===== config.mk =====
export PLATFORM = asap7
export DESIGN_NAME = hwpe_eai_slave_if_flat
export DESIGN_NICKNAME = d
export VERILOG_FILES = /design/src/rtl/hwpe_eai_slave_if_if.sv /design/src/rtl/hwpe_eai_slave_if.sv /design/src/flat_wrapper.sv
export SDC_FILE = /design/constraint.sdc
export NUM_CORES = 1
export LEC_CHECK = 0
export BUFFER_PORTS_ARGS = -buffer_cell BUFx4_ASAP7_75t_R
export CORE_UTILIZATION = 55
export CORNER = BC
export DETAILED_ROUTE_END_ITERATION = 8
export GPL_ROUTABILITY_DRIVEN = 0
export GPL_TIMING_DRIVEN = 0
export PLACE_DENSITY = 0.95
export SETUP_SLACK_MARGIN = 10.0
export SYNTH_ARGS = -nofsm -noshare
export SYNTH_HDL_FRONTEND = slang
export SYNTH_SLANG_ARGS = --single-unit

===== constraint.sdc =====
# times in ps, capacitances in fF
create_clock -name clk -period 490 [get_ports clk]
set_input_delay 0 -clock clk [delete_from_list [all_inputs] [get_ports clk]]
set_output_delay 0 -clock clk [all_outputs]
set_load 3 [all_outputs]

===== src/rtl/hwpe_eai_slave_if_if.sv =====
`default_nettype none
// ============================================================================
//  Module   : hwpe_eai_slave_if_if
//  Brief    : EAI request/response, decoder command and completion bundle.
//  Revision : 1.0
// ============================================================================
interface hwpe_eai_slave_if_if #(
    parameter int ITAG_W = 2,
    parameter int DATA_W = 32
);
    logic              eai_req_valid;
    logic              eai_req_ready;
    logic [DATA_W-1:0] eai_req_instr;
    logic [DATA_W-1:0] eai_req_rs1;
    logic [DATA_W-1:0] eai_req_rs2;
    logic [ITAG_W-1:0] eai_req_itag;
    logic              eai_rsp_valid;
    logic              eai_rsp_ready;
    logic [DATA_W-1:0] eai_rsp_wdat;
    logic [ITAG_W-1:0] eai_rsp_itag;
    logic              eai_rsp_err;
    logic              cmd_valid;
    logic              cmd_ready;
    logic [DATA_W-1:0] cmd_instr;
    logic [DATA_W-1:0] cmd_rs1;
    logic [DATA_W-1:0] cmd_rs2;
    logic              done_valid;
    logic              done_ready;
    logic [DATA_W-1:0] done_wdat;

    modport slave (
        input  eai_req_valid, eai_req_instr, eai_req_rs1, eai_req_rs2, eai_req_itag,
        output eai_req_ready,
        output eai_rsp_valid, eai_rsp_wdat, eai_rsp_itag, eai_rsp_err,
        input  eai_rsp_ready,
        output cmd_valid, cmd_instr, cmd_rs1, cmd_rs2,
        input  cmd_ready,
        input  done_valid, done_wdat,
        output done_ready
    );

    modport master (
        output eai_req_valid, eai_req_instr, eai_req_rs1, eai_req_rs2, eai_req_itag,
        input  eai_req_ready,
        input  eai_rsp_valid, eai_rsp_wdat, eai_rsp_itag, eai_rsp_err,
        output eai_rsp_ready,
        input  cmd_valid, cmd_instr, cmd_rs1, cmd_rs2,
        output cmd_ready,
        output done_valid, done_wdat,
        input  done_ready
    );
endinterface
`default_nettype wire


===== src/rtl/hwpe_eai_slave_if.sv =====
`default_nettype none
// ============================================================================
//  Module   : hwpe_eai_slave_if
//  Brief    : EAI responder; forwards legal instructions to the decoder and
//             returns one in-order response per accepted instruction.
//  Revision : 1.0
// ============================================================================
module hwpe_eai_slave_if #(
    parameter int DEPTH  = 4,
    parameter int ITAG_W = 2,
    parameter int DATA_W = 32
) (
    input  logic                clk,
    input  logic                rst,
    hwpe_eai_slave_if_if.slave  bus
);
    localparam int                c_ptr_w    = $clog2(DEPTH);
    localparam logic [c_ptr_w-1:0] c_ptr_one = c_ptr_w'(1);
    localparam logic [c_ptr_w:0]   c_cnt_one = (c_ptr_w + 1)'(1);
    localparam logic [c_ptr_w:0]   c_cnt_full = (c_ptr_w + 1)'(DEPTH);

    // Outstanding-instruction FIFO: {itag, xd, illegal} per accepted request
    logic [ITAG_W-1:0]  r_fifo_tag [DEPTH];
    logic [DEPTH-1:0]   r_fifo_xd;
    logic [DEPTH-1:0]   r_fifo_ill;
    logic [c_ptr_w-1:0] r_wr_ptr;
    logic [c_ptr_w-1:0] r_rd_ptr;
    logic [c_ptr_w:0]   r_count;

    logic               r_cmd_valid;
    logic [DATA_W-1:0]  r_cmd_instr;
    logic [DATA_W-1:0]  r_cmd_rs1;
    logic [DATA_W-1:0]  r_cmd_rs2;

    logic               r_rsp_valid;
    logic [DATA_W-1:0]  r_rsp_wdat;
    logic [ITAG_W-1:0]  r_rsp_itag;
    logic               r_rsp_err;

    logic [6:0]         w_opcode;
    logic               w_legal;
    logic               w_xd;
    logic               w_full;
    logic               w_empty;
    logic               w_req_ready;
    logic               w_push;
    logic               w_head_ill;
    logic               w_head_xd;
    logic [ITAG_W-1:0]  w_head_tag;
    logic               w_rsp_free;
    logic               w_done_ready;
    logic               w_rsp_load;

    assign w_opcode = bus.eai_req_instr[6:0];
    assign w_xd     = bus.eai_req_instr[14];
    assign w_legal  = (w_opcode == 7'h0B) || (w_opcode == 7'h2B) ||
                      (w_opcode == 7'h5B) || (w_opcode == 7'h7B);

    assign w_full  = (r_count == c_cnt_full);
    assign w_empty = (r_count == '0);

    // Ready depends only on registered occupancy, so a pop never frees a slot combinationally
    assign w_req_ready = !rst && !w_full && (!r_cmd_valid || bus.cmd_ready);
    assign w_push      = bus.eai_req_valid && w_req_ready;

    assign w_head_tag = r_fifo_tag[r_rd_ptr];
    assign w_head_xd  = r_fifo_xd[r_rd_ptr];
    assign w_head_ill = r_fifo_ill[r_rd_ptr];

    assign w_rsp_free   = !r_rsp_valid || bus.eai_rsp_ready;
    assign w_done_ready = !rst && !w_empty && !w_head_ill && w_rsp_free;
    assign w_rsp_load   = !rst && !w_empty && w_rsp_free &&
                          (w_head_ill || bus.done_valid);

    always_ff @(posedge clk) begin
        if (rst) begin
            r_wr_ptr <= '0;
            r_rd_ptr <= '0;
            r_count  <= '0;
        end else begin
            if (w_push) begin
                r_wr_ptr <= r_wr_ptr + c_ptr_one;
            end
            if (w_rsp_load) begin
                r_rd_ptr <= r_rd_ptr + c_ptr_one;
            end
            case ({w_push, w_rsp_load})
                2'b10:   r_count <= r_count + c_cnt_one;
                2'b01:   r_count <= r_count - c_cnt_one;
                default: r_count <= r_count;
            endcase
        end
    end

    always_ff @(posedge clk) begin
        if (w_push) begin
            r_fifo_tag[r_wr_ptr] <= bus.eai_req_itag;
            r_fifo_xd[r_wr_ptr]  <= w_xd;
            r_fifo_ill[r_wr_ptr] <= !w_legal;
        end
    end

    always_ff @(posedge clk) begin
        if (rst) begin
            r_cmd_valid <= 1'b0;
            r_cmd_instr <= '0;
            r_cmd_rs1   <= '0;
            r_cmd_rs2   <= '0;
        end else if (w_push && w_legal) begin
            r_cmd_valid <= 1'b1;
            r_cmd_instr <= bus.eai_req_instr;
            r_cmd_rs1   <= bus.eai_req_rs1;
            r_cmd_rs2   <= bus.eai_req_rs2;
        end else if (r_cmd_valid && bus.cmd_ready) begin
            r_cmd_valid <= 1'b0;
        end
    end

    always_ff @(posedge clk) begin
        if (rst) begin
            r_rsp_valid <= 1'b0;
            r_rsp_wdat  <= '0;
            r_rsp_itag  <= '0;
            r_rsp_err   <= 1'b0;
        end else if (w_rsp_load) begin
            r_rsp_valid <= 1'b1;
            r_rsp_itag  <= w_head_tag;
            r_rsp_err   <= w_head_ill;
            r_rsp_wdat  <= (w_head_ill || !w_head_xd) ? '0 : bus.done_wdat;
        end else if (bus.eai_rsp_ready) begin
            r_rsp_valid <= 1'b0;
        end
    end

    assign bus.eai_req_ready = w_req_ready;
    assign bus.eai_rsp_valid = r_rsp_valid;
    assign bus.eai_rsp_wdat  = r_rsp_wdat;
    assign bus.eai_rsp_itag  = r_rsp_itag;
    assign bus.eai_rsp_err   = r_rsp_err;
    assign bus.cmd_valid     = r_cmd_valid;
    assign bus.cmd_instr     = r_cmd_instr;
    assign bus.cmd_rs1       = r_cmd_rs1;
    assign bus.cmd_rs2       = r_cmd_rs2;
    assign bus.done_ready    = w_done_ready;

endmodule
`default_nettype wire


===== src/flat_wrapper.sv =====
// flat-port wrapper written by rule: the top's interface ports become plain ports
module hwpe_eai_slave_if_flat 
#(
    parameter int DEPTH  = 4,
    parameter int ITAG_W = 2,
    parameter int DATA_W = 32
)
  (clk, rst, bus_eai_req_valid, bus_eai_req_instr, bus_eai_req_rs1, bus_eai_req_rs2, bus_eai_req_itag, bus_eai_req_ready, bus_eai_rsp_valid, bus_eai_rsp_wdat, bus_eai_rsp_itag, bus_eai_rsp_err, bus_eai_rsp_ready, bus_cmd_valid, bus_cmd_instr, bus_cmd_rs1, bus_cmd_rs2, bus_cmd_ready, bus_done_valid, bus_done_wdat, bus_done_ready);
  hwpe_eai_slave_if_if #(.ITAG_W(ITAG_W), .DATA_W(DATA_W)) bus_i ();
  input  logic clk;
  input  logic rst;
  input wire logic [$bits(bus_i.eai_req_valid)-1:0] bus_eai_req_valid;
  input wire logic [$bits(bus_i.eai_req_instr)-1:0] bus_eai_req_instr;
  input wire logic [$bits(bus_i.eai_req_rs1)-1:0] bus_eai_req_rs1;
  input wire logic [$bits(bus_i.eai_req_rs2)-1:0] bus_eai_req_rs2;
  input wire logic [$bits(bus_i.eai_req_itag)-1:0] bus_eai_req_itag;
  output wire logic [$bits(bus_i.eai_req_ready)-1:0] bus_eai_req_ready;
  output wire logic [$bits(bus_i.eai_rsp_valid)-1:0] bus_eai_rsp_valid;
  output wire logic [$bits(bus_i.eai_rsp_wdat)-1:0] bus_eai_rsp_wdat;
  output wire logic [$bits(bus_i.eai_rsp_itag)-1:0] bus_eai_rsp_itag;
  output wire logic [$bits(bus_i.eai_rsp_err)-1:0] bus_eai_rsp_err;
  input wire logic [$bits(bus_i.eai_rsp_ready)-1:0] bus_eai_rsp_ready;
  output wire logic [$bits(bus_i.cmd_valid)-1:0] bus_cmd_valid;
  output wire logic [$bits(bus_i.cmd_instr)-1:0] bus_cmd_instr;
  output wire logic [$bits(bus_i.cmd_rs1)-1:0] bus_cmd_rs1;
  output wire logic [$bits(bus_i.cmd_rs2)-1:0] bus_cmd_rs2;
  input wire logic [$bits(bus_i.cmd_ready)-1:0] bus_cmd_ready;
  input wire logic [$bits(bus_i.done_valid)-1:0] bus_done_valid;
  input wire logic [$bits(bus_i.done_wdat)-1:0] bus_done_wdat;
  output wire logic [$bits(bus_i.done_ready)-1:0] bus_done_ready;
  assign bus_i.eai_req_valid = bus_eai_req_valid;
  assign bus_i.eai_req_instr = bus_eai_req_instr;
  assign bus_i.eai_req_rs1 = bus_eai_req_rs1;
  assign bus_i.eai_req_rs2 = bus_eai_req_rs2;
  assign bus_i.eai_req_itag = bus_eai_req_itag;
  assign bus_eai_req_ready = bus_i.eai_req_ready;
  assign bus_eai_rsp_valid = bus_i.eai_rsp_valid;
  assign bus_eai_rsp_wdat = bus_i.eai_rsp_wdat;
  assign bus_eai_rsp_itag = bus_i.eai_rsp_itag;
  assign bus_eai_rsp_err = bus_i.eai_rsp_err;
  assign bus_i.eai_rsp_ready = bus_eai_rsp_ready;
  assign bus_cmd_valid = bus_i.cmd_valid;
  assign bus_cmd_instr = bus_i.cmd_instr;
  assign bus_cmd_rs1 = bus_i.cmd_rs1;
  assign bus_cmd_rs2 = bus_i.cmd_rs2;
  assign bus_i.cmd_ready = bus_cmd_ready;
  assign bus_i.done_valid = bus_done_valid;
  assign bus_i.done_wdat = bus_done_wdat;
  assign bus_done_ready = bus_i.done_ready;
  hwpe_eai_slave_if #(.DEPTH(DEPTH), .ITAG_W(ITAG_W), .DATA_W(DATA_W)) u_core (.clk(clk), .rst(rst), .bus(bus_i));
endmodule

==> results of run 1 <==
report_power, final:
part           internal [mW]  leakage (nW)  switching [mW]
clock                  0.370          6.33           0.214
sequential             0.533          25.2          0.0279
combinational          0.190          86.5           0.152
worst max path at each step:
stage                                  endpoint  slack, ps
finish              u_core.bus.eai_rsp_wdat[27]        192
global route        u_core.bus.eai_rsp_wdat[27]        193
CTS                 u_core.bus.eai_rsp_wdat[30]        236
detailed placement  u_core.bus.eai_rsp_wdat[30]        238
global placement    u_core.bus.eai_rsp_wdat[22]        240
floorplan           u_core.bus.eai_rsp_wdat[10]        263
final cells by class:
type / count / area [um2] / share of cell area, %
buffer: 51 / 4.39 / 2.65
clock buffer: 28 / 6.31 / 3.81
clock inverter: 3 / 0.277 / 0.167
inverter: 149 / 6.53 / 3.94
multi-input combinational: 356 / 39.1 / 23.6
sequential: 156 / 45.5 / 27.5
tap: 96 / 2.80 / 1.69
timing repair buffer: 725 / 60.7 / 36.7
through the flow:
step / area, um2 / hold WS, ps / cells / power (mW)
floorplan: 95.6 / 3.58 / 712 / 0.737
global placement: 126 / 23.2 / 1078 / 0.809
detailed placement: 126 / 23.5 / 1078 / 0.812
CTS: 149 / -36.8 / 1332 / 1.39
global route: 166 / -1.94 / 1564 / 1.50
finish: 166 / -0.0640 / 1564 / 1.49
cell families (layout without fill, tap and decap cells):
kind of cell,Yosys count,count (layout)
compound gates,167,167
buf+inv,200,956
flops,156,156
simple gates,184,184
xor+xnor,5,5
Yosys cell counts (2+ instances only):
| library cell | number |
|---|---|
| DFFHQNx1 | 156 |
| INVx1 | 148 |
| NAND2x1 | 113 |
| OA211x2 | 101 |
| BUFx2 | 37 |
| AND2x4 | 31 |
| AO22x2 | 30 |
| OA21x2 | 15 |
| NOR2x1 | 9 |
| BUFx6f | 8 |
| OR3x1 | 8 |
| AND2x2 | 7 |
| AND3x1 | 7 |
| AO21x1 | 7 |
| BUFx3 | 6 |
| AOI21x1 | 4 |
| OR4x1 | 4 |
| XNOR2x2 | 4 |
| AOI211x1 | 3 |
| AO22x1 | 2 |
| OAI21x1 | 2 |
| OR2x2 | 2 |
what timing repair did:
| action | CTS | global route |
|---|---|---|
| endpoints found under the setup margin | 0 | 0 |
| hold buffers | 223 | 232 |
| endpoints found under the hold margin | 150 | 104 |
critical path: stages (launching register included):
cell	delay, ps
DFFHQNx1	53
AND3x1	28
OR3x1	21
AOI221x1	41
OA211x2	62
BUFx6f	21
AO22x2	21
BUFx2	15
AND2x4	14
BUFx2	13
per-layer routing:
metal,wire length [um],share of wire [%],up-vias,global-route usage [%]
M1,-,-,3767,-
M2,1170,24,5800,30.5
M3,2440,50,1682,36.9
M4,731,15,480,5.74
M5,491,10,16,7.61
M6,5,0.10,8,0
M7,21,0.43,-,0
state kept, by name, indices dropped and copies added (netlist names):
signal,flops
u_core.r_fifo_ill,4
u_core.bus.eai_rsp_itag,2
u_core.r_wr_ptr,2
u_core.r_rd_ptr,2
u_core.bus.eai_rsp_err,1
u_core.r_count,3
u_core.r_fifo_tag,8
u_core.bus.cmd_instr,32
u_core.bus.cmd_rs1,32
u_core.bus.eai_rsp_wdat,32
u_core.bus.cmd_valid,1
u_core.r_fifo_xd,4
u_core.bus.cmd_rs2,32
u_core.bus.eai_rsp_valid,1
==> metrics, run 1 <==
Reg2Reg Depth 9; clock tree sinks 156; Rows 48; worst endpoint data arrival time 357 ps; Die Height 15.2 um; HP Class primary input to flip-flop; Post-Route WL 4850 um; final hold vios 1; R2R Path End u_core.bus.eai_rsp_wdat[27]; fmax 3360 MHz; 1st-pass router iterations 4; Synth top area share 47.6%; Syn Inst Count 712; slew margin rel. 72.2%; diode count 0; Hold Crit Start bus_eai_req_rs1[2]; min cycle time layout 298 ps; port bufs 270; worst slew pin tran 88.9 ps; synthesis-to-finish area growth 73.4%; initial core utilization 56.2%; post-detail-place hpwl 1810 um; Clock Latency Late Sink 64 ps; Final Slew Violations 0; CP Launch Type flip-flop; Yosys top cell by area DFFHQNx1; Hold Worst Slack -0.0640 ps; top cells by area, synth DFFHQNx1, OA211x2, NAND2x1; CTS tree done; flop-to-flop setup slack 192 ps; post-CTS setup buffer count 0; total grt overflow 0; final setup vio count 0; Root Buffer BUFx4; warnings from Yosys 1; DRC 0; xor/xnor cell area share of the yosys netlist 0.839%; Worst-path clk slew 15 ps; detailed router's first-iteration violation count 306; max-cap viol count 0; CTS Buf Count 17; hold endpoint u_core.bus.cmd_rs1[2]; register area share after synthesis 47.6%; ys flop type DFFHQNx1; final setup TNS 0 ps; syn_nets 848; Antenna Nets Post-Route 0; status finished, violations left; worst-path fanout max 10; io pins 271; nets@finish 1,592; RSZ-0062 raised after global routing no; drt wl/cell 3.10 um; mapped cell area 95.6 um2; Setup CP Type flip-flop to flip-flop; largest family of logic cells by synthesized area compound AO/OA/AOI/OAI gates; synthesized area per cell 0.134 um2; clock tree buffer depth 2; Fill cells 198; compound-cell area share of the yosys netlist 21.2%; Die X 15.2 um; Critical path origin u_core.r_count[1]; RR Startpoint u_core.r_count[1]; die area 230 um2; Core ar. 170 um2; vias in the first global route 8,915; most common cell after layout, fill and taps aside BUFx2; violated checks negative hold slack; GRT Util Overall 16.7%; most frequent cells in the layout BUFx2, BUFx4, DFFHQNx1; Pwr per Cell Area 8980 nW/um2; Clock H-tree levels 4; post-route clock period utilization 60.8%; first-pass GRT wire length 4750 um; Final Util 97.4%; Yosys cell types 30; largest net degree at the start of global routing 17; Yosys reg bits 156; VDD IR max 4.19 mV; Leak Pwr 118 nW; share of layout cells above drive strength 1 68.2%; Data required, critical path 549 ps; hold depth 5; final worst slack 192 ps; pre-CTS setup slack 238 ps; # resized after CTS 0; Post-synth ARST share 0%; Worst Skew 4.65 ps; Vias 11.8k; CP endpoint kind flip-flop; simple-gate share of the synthesized area 19.0%; via/cell ratio 7.51; Adder-Cell Fraction of Synth Area 0%
Note: power is estimated with default switching activity, not from simulation.
==> run 2, diff against run 1 <==
--- a/config.mk
+++ b/config.mk
@@ -5,13 +5,14 @@
 export SDC_FILE = /design/constraint.sdc
 export NUM_CORES = 1
 export LEC_CHECK = 0
+export ABC_AREA = 1
 export BUFFER_PORTS_ARGS = -buffer_cell BUFx4_ASAP7_75t_R
-export CORE_UTILIZATION = 55
+export CORE_UTILIZATION = 51
 export CORNER = BC
 export DETAILED_ROUTE_END_ITERATION = 8
 export GPL_ROUTABILITY_DRIVEN = 0
 export GPL_TIMING_DRIVEN = 0
-export PLACE_DENSITY = 0.95
+export PLACE_DENSITY = 0.9
 export SETUP_SLACK_MARGIN = 10.0
 export SYNTH_ARGS = -nofsm -noshare
 export SYNTH_HDL_FRONTEND = slang
==> constraint.sdc (replaced) <==
# times in ps, capacitances in fF
create_clock -name clk -period 290 [get_ports clk]
set_input_delay 0 -clock clk [delete_from_list [all_inputs] [get_ports clk]]
set_output_delay 0 -clock clk [all_outputs]
set_load 3 [all_outputs]
==> run 2 against run 1 <==
Net effect:
- the run now ends clean
- first-iteration DRC count down 48%
- die area increased by 7.1%
- register-to-register slack got worse by 140 ps
- clock skew rose by 1.1 ps
- flip-flop and latch count unchanged
- routed wire length down 16%
- worst hold slack improved by 3.3 ps
- non-clock buffer count grew 46
- global-route usage fell by 2.6 points
- clock power increased by 45%
- area after synthesis rose by 0.35%
- sequential share of layout area shrank 0.47 points
==> metrics, run 2 <==
Final Slew Violations 0 (unchanged); Post-synth ARST share 0% (unchanged); Reg2Reg Depth 10 (was 9); CTS tree done (unchanged); Yosys top cell by area DFFHQNx1 (unchanged); post-detail-place hpwl 1770 um (was 1810 um); M3 WL 2120 um (was 2440 um); # hold bufs at CTS 234 (was 223); Die X 15.7 um (was 15.2 um); first-pass GRT wire length 4400 um (was 4750 um); Hold Worst Slack 3.25 ps (was -0.0640 ps); register area share after synthesis 47.4% (was 47.6%); mapped cell area 95.9 um2 (was 95.6 um2); Core ar. 184 um2 (was 170 um2); port bufs 269 (was 270); synthesis-to-finish area growth 75.8% (was 73.4%); Die Height 15.7 um (was 15.2 um); Leak Pwr 122 nW (was 118 nW); VDD IR max 8.36 mV (was 4.19 mV); most frequent cells after synthesis OA21x2, DFFHQNx1, INVx1 (was DFFHQNx1, INVx1, NAND2x1); post-route clock period utilization 82.3% (was 60.8%); Setup CP Type flip-flop to flip-flop (unchanged); # resized after CTS 0 (unchanged); io pins 271 (unchanged); CP Launch Type flip-flop (unchanged); synthesized area per cell 0.126 um2 (was 0.134 um2); die area 247 um2 (was 230 um2); DP Area 126 um2 (about the same); Data required, critical path 348 ps (was 549 ps); fmax 4190 MHz (was 3360 MHz); Worst-path clk slew 14 ps (was 15 ps); wl on M2 1150 um (was 1170 um); DRC 0 (unchanged); post-CTS setup buffer count 0 (unchanged); Clock H-tree levels 4 (unchanged); flop-to-flop setup slack 51 ps (was 192 ps); CP endpoint kind flip-flop (unchanged); # placed instances 1,128 (was 1,078); CTS Buf Count 17 (unchanged); Yosys reg bits 156 (unchanged); share of layout cells above drive strength 1 68.4% (was 68.2%); worst endpoint data arrival time 296 ps (was 357 ps); status completed (was finished, violations left); Vias 11.0k (was 11.8k); via/cell ratio 6.65 (was 7.51); diode count 0 (unchanged); RR Startpoint u_core.r_count[0] (was u_core.r_count[1]); pre-CTS setup slack 72.0 ps (was 238 ps); Yosys cell types 25 (was 30); top-count cell post-synth OA21x2 (was DFFHQNx1); vias in the first global route 8,795 (was 8,915); Critical path origin u_core.r_count[0] (was u_core.r_count[1]); drt wl/cell 2.44 um (was 3.10 um); Antenna Nets Post-Route 0 (unchanged); largest net degree at the start of global routing 17 (unchanged); warnings from Yosys 1 (unchanged); detailed router's first-iteration violation count 158 (was 306); Post-Route WL 4060 um (was 4850 um); Rows 50 (was 48); syn_nets 895 (was 848); clock tree buffer depth 2 (unchanged); GRT Util Overall 14.1% (was 16.7%); final setup vio count 0 (unchanged); final hold vios 0 (was 1); Finished Layout Cells 1,661 (was 1,564); total grt overflow 0 (unchanged); WL M4 559 um (was 731 um); worst-path fanout max 10 (unchanged); Syn Inst Count 759 (was 712); end of the critical path u_core.bus.cmd_instr[4] (was u_core.bus.eai_rsp_wdat[27]); Root Buffer BUFx4 (unchanged); initial core utilization 52.0% (was 56.2%); final setup TNS 0 ps (unchanged); R2R Path End u_core.bus.cmd_instr[4] (was u_core.bus.eai_rsp_wdat[27]); Clock Latency Late Sink 64 ps (about the same); 1st-pass router iterations 5 (was 4); slew margin rel. 85.0% (was 72.2%); most common cell after layout, fill and taps aside BUFx2 (unchanged); worst slew pin tran 48.0 ps (was 88.9 ps); min cycle time layout 239 ps (was 298 ps); most frequent cells in the layout BUFx2, BUFx4, OA21x2 (was BUFx2, BUFx4, DFFHQNx1); ys flop type DFFHQNx1 (unchanged); final worst slack 51.4 ps (was 192 ps); Worst Skew 5.79 ps (was 4.65 ps); Final Cell Area 169 um2 (was 166 um2); HP Class primary input to flip-flop (unchanged); RSZ-0062 raised after global routing no (unchanged); max-cap viol count 0 (unchanged); highest metal used M7 (unchanged); top cells by area, synth DFFHQNx1, OA21x2, INVx1 (was DFFHQNx1, OA211x2, NAND2x1); clock tree sinks 156 (unchanged); Final Util 91.4% (was 97.4%); overall power 3.02 mW (was 1.49 mW); nets@finish 1,687 (was 1,592); Pwr per Cell Area 17,900 nW/um2 (was 8980 nW/um2); Synth top area share 47.4% (was 47.6%)
[run 2: kinds of logic (layout without fill, tap and decap cells)]
| logic type | count (synthesis) | in the layout | share of synthesized area [%] |
|---|---|---|---|
| AO/OA/AOI/OAI | 273 | 273 | 28.5 |
| buffers and inverters | 200 | 1002 | 11.6 |
| flip-flops | 156 | 156 | 47.4 |
| XOR/XNOR | 1 | 1 | 0.167 |
| AND/OR/NAND/NOR | 129 | 129 | 12.3 |
[run 2: power by group]
group | internal (mW) | switching (mW) | leakage, nW
combinational | 0.585 | 0.489 | 91.6
sequential | 1.01 | 0.0897 | 25.3
clock | 0.505 | 0.344 | 5.27
total | 2.09 | 0.922 | 122
[run 2: worst min path at each step]
stage               depth (start not counted)                start                     endpoint  slack [ps]
detailed placement                          2                  rst       u_core.bus.eai_rsp_err          17
finish                                      6    bus_done_wdat[14]  u_core.bus.eai_rsp_wdat[14]           3
global route                                6    bus_done_wdat[14]  u_core.bus.eai_rsp_wdat[14]         0.7
floorplan                                   1  bus_eai_req_itag[0]      u_core.r_fifo_tag[3][0]           4
CTS                                         2  bus_eai_req_rs2[25]       u_core.bus.cmd_rs2[25]         -43
global placement                            2                  rst       u_core.bus.eai_rsp_err          18
[run 2: worst max-delay path, cell delays in order, from the launching register on]
cell	delay, ps
DFFHQNx1	51
AND2x4	25
NAND2x2	11
NAND2x2	11
NOR2x2	15
AND2x4	22
INVx2	9
BUFx3	21
BUFx3	24
OA21x2	21
BUFx2	13
[run 2: final cells by class]
type | instances | area [um2]
Inverter | 151 | 6.69
Buffer | 49 | 4.46
Sequential cell | 156 | 45.5
Fill cell | 448 | 15.9
Timing Repair Buffer | 773 | 64.2
Tap cell | 100 | 2.92
Clock buffer | 22 | 4.99
Clock inverter | 7 | 0.583
Multi-Input combinational cell | 403 | 39.2
[run 2: per-layer routing]
layer | track usage, % | vias up
M6 | 0 | 2
M3 | 30.0 | 1143
M5 | 4.72 | 2
M4 | 7.10 | 228
M7 | 0 | -
M1 | - | 3985
M2 | 26.6 | 5689
==> run 3, diff against run 2 <==
==> constraint.sdc (replaced) <==
# times in ps, capacitances in fF
create_clock -name clk -period 240 [get_ports clk]
set_input_delay 0 -clock clk [delete_from_list [all_inputs] [get_ports clk]]
set_output_delay 0 -clock clk [all_outputs]
set_load 3 [all_outputs]
==> run 3 against run 2 <==
Net effect:
- the run now ends with negative hold slack unresolved
- core utilization barely moved
- critical path type unchanged
- routed wire length decreased by 0.66%
- setup slack worse by 44 ps
- non-clock buffer count down 2
- maximum frequency is 2.5% higher
- clock power increased by 21%
- total power grew 21%
- design area is essentially flat
- clock-buffer cell count stayed put
- sequential power grew 21%
- combinational power is 22% higher
==> metrics, run 3 (synthesis gave the netlist of run 2 again) <==
Data required, critical path 298 ps (was 348 ps); clock network fraction of total power 28.1% (about the same); switching pwr 1.11 mW (was 922 uW); clock tree buffer depth 2 (unchanged); Vias 10.9k (was 11.0k); Core ar. 184 um2 (unchanged); Comb power frac 35.8% (was 35.6%); largest net degree at the start of global routing 17 (unchanged); Final Slew Violations 0 (unchanged); die area 247 um2 (unchanged); final setup vio count 0 (unchanged); GRT Util Overall 14.1% (about the same); Die Height 15.7 um (unchanged); Antenna Nets Post-Route 0 (unchanged); io pins 271 (unchanged); Slowest Stage Delay on Critical Path 39 ps (was 51 ps); Setup CP Type flip-flop to flip-flop (unchanged); diode count 0 (unchanged); initial core utilization 52.0% (unchanged); port bufs 269 (unchanged); RSZ-0062 raised after global routing yes (was no); max-cap viol count 0 (unchanged); Buf/Inv on CP 5 (was 4); Hold Crit Start bus_done_wdat[26] (was bus_done_wdat[14]); Post-Route WL 4030 um (was 4060 um); drt wl/cell 2.43 um (was 2.44 um); fmax 4300 MHz (was 4190 MHz); M3 GRT Util 29.2% (was 30.0%); Leak Pwr 121 nW (was 122 nW); share of layout cells above drive strength 1 68.4% (about the same); CP Launch Type flip-flop (unchanged); M4 Usage GRT 7.15% (was 7.10%); Rows 50 (unchanged); VDD IR max 8.88 mV (was 8.36 mV); CTS tree done (unchanged); first-pass GRT wire length 4400 um (unchanged); worst slew pin tran 53.6 ps (was 48.0 ps); CTS Buf Count 17 (unchanged); Root Buffer BUFx4 (unchanged); Internal Pwr Total 2.54 mW (was 2.09 mW); status finished, violations left (was completed); most common cell after layout, fill and taps aside BUFx2 (unchanged); DRC 0 (unchanged); hold endpoint u_core.bus.eai_rsp_wdat[26] (was u_core.bus.eai_rsp_wdat[14]); flop-to-flop setup slack 7 ps (was 51 ps); hold depth 6 (unchanged); Seq pwr share 36.1% (was 36.3%); detailed router's first-iteration violation count 169 (was 158); Worst Skew 8.93 ps (was 5.79 ps); post-detail-place hpwl 1770 um (unchanged); RR Startpoint u_core.r_rd_ptr[0] (was u_core.r_count[0]); final hold vios 15 (was 0); total grt overflow 0 (unchanged); Die X 15.7 um (unchanged); worst endpoint data arrival time 290 ps (was 296 ps); cell mode on critical path BUFx2; most frequent cells in the layout BUFx2, BUFx4, OA21x2 (unchanged); HP Class primary input to flip-flop (unchanged); wl on M2 1140 um (was 1150 um); Sw Share 30.5% (was 30.6%); post-route clock period utilization 97.0% (was 82.3%); clock tree sinks 156 (unchanged); min cycle time layout 233 ps (was 239 ps); worst-path fanout max 10 (unchanged); 1st-pass router iterations 4 (was 5); nets@finish 1,685 (was 1,687); global routing's busiest layer M3 (unchanged); Clock Latency Late Sink 67 ps (was 64 ps); R2R Path End u_core.bus.eai_rsp_wdat[2] (was u_core.bus.cmd_instr[4]); Hold Worst Slack -4.02 ps (was 3.25 ps); Pwr per Cell Area 21,700 nW/um2 (was 17,900 nW/um2); synthesis-to-finish area growth 75.7% (was 75.8%); violated checks negative hold slack; M2 usage 27.0% (was 26.6%); CP Cell Sequence BUFx6f > INVx3 > OAI21x1 > NOR2x1 > NOR2x1 > AOI21x1 > BUFx2 > AO21x1 > BUFx2 > AND3x1 > BUFx2 (was AND2x4 > NAND2x2 > NAND2x2 > NOR2x2 > AND2x4 > INVx2 > BUFx3 > BUFx3 > OA21x2 > BUFx2); slew margin rel. 83.2% (was 85.0%); Slowest-stage cell, CP DFFHQNx1 (unchanged); vias in the first global route 8,760 (was 8,795); WL M4 523 um (was 559 um); Critical path origin u_core.r_rd_ptr[0] (was u_core.r_count[0]); Worst-path clk slew 16 ps (was 14 ps); Clock H-tree levels 4 (unchanged); Reg2Reg Depth 11 (was 10); M3 WL 2110 um (was 2120 um); CP endpoint kind flip-flop (unchanged); CP top delay family buffers and inverters (was simple AND/OR/NAND/NOR gates); final setup TNS 0 ps (unchanged); via/cell ratio 6.59 (was 6.65)
run 3: cell types whose count changed in the layout (fill, tap and decap cells not counted), sizes merged:
cell,before,now
BUF,844,842
run 3: area by class of cell:
cell class | instances | area [um2]
flip-flops and latches | 156 | 45.5
multi-input cells | 403 | 39.2
clock buffers | 22 | 4.99
clock inverters | 7 | 0.583
repair buffers | 771 | 64.1
well taps | 100 | 2.92
plain buffers | 49 | 4.48
inverters | 151 | 6.71
fillers | 463 | 16.0
run 3: worst max path at each step:
stage / to / slack (ps) / depth (start not counted)
final: u_core.bus.eai_rsp_wdat[2] / 7 / 11
after global routing: u_core.bus.eai_rsp_wdat[2] / 4 / 11
after CTS: u_core.bus.cmd_instr[6] / 14 / 10
after detailed placement: u_core.bus.cmd_instr[26] / 22 / 9
after global placement: u_core.bus.cmd_instr[14] / 23 / 9
after floorplan: u_core.bus.cmd_instr[10] / 37 / 9
run 3: worst reg2reg max path, stage by stage (launching register included):
cell	delay (ps)
DFFHQNx1	39
BUFx6f	19
INVx3	14
OAI21x1	14
NOR2x1	16
NOR2x1	12
AOI21x1	18
BUFx2	28
AO21x1	16
BUFx2	14
AND3x1	19
BUFx2	15
run 3: metrics by stage:
stage | setup slack [ps] | instance area, um2 | util (%) | instances | power (mW)
6_report | 7.32 | 168 | 91.4 | 1659 | 3.66
5_1_grt | 3.71 | 168 | 91.4 | 1659 | 3.72
4_1_cts | 13.8 | 149 | 80.8 | 1392 | 3.38
3_5_place_dp | 22.0 | 126 | 68.5 | 1128 | 2.32
3_3_place_gp | 23.3 | 126 | 68.5 | 1128 | 2.31
2_1_floorplan | 37.2 | 95.9 | - | 759 | 2.04
run 3: repair_timing:
action | CTS | global route
endpoints found under the setup margin | 0 | 2
resized for setup | 0 | 3
setup buffers | 0 | 1
hold endpoints to repair | 148 | 125
hold buffers | 235 | 266
run 3: metal layers:
metal	part of all wire, %	vias to the layer above
M4	13	226
M6	0	0
M2	28	5661
M5	6.5	0
M1	-	3981
M3	52	1057
M7	0	-
run 3: power by group through the flow:
stage | logic (mW) | clock network [mW] | registers [mW]
finish | 1.31 | 1.03 | 1.32
global route | 1.34 | 1.05 | 1.32
CTS | 1.07 | 1.00 | 1.31
detailed placement | 0.975 | 0 | 1.34
global placement | 0.966 | 0 | 1.34
floorplan | 0.701 | 0 | 1.33
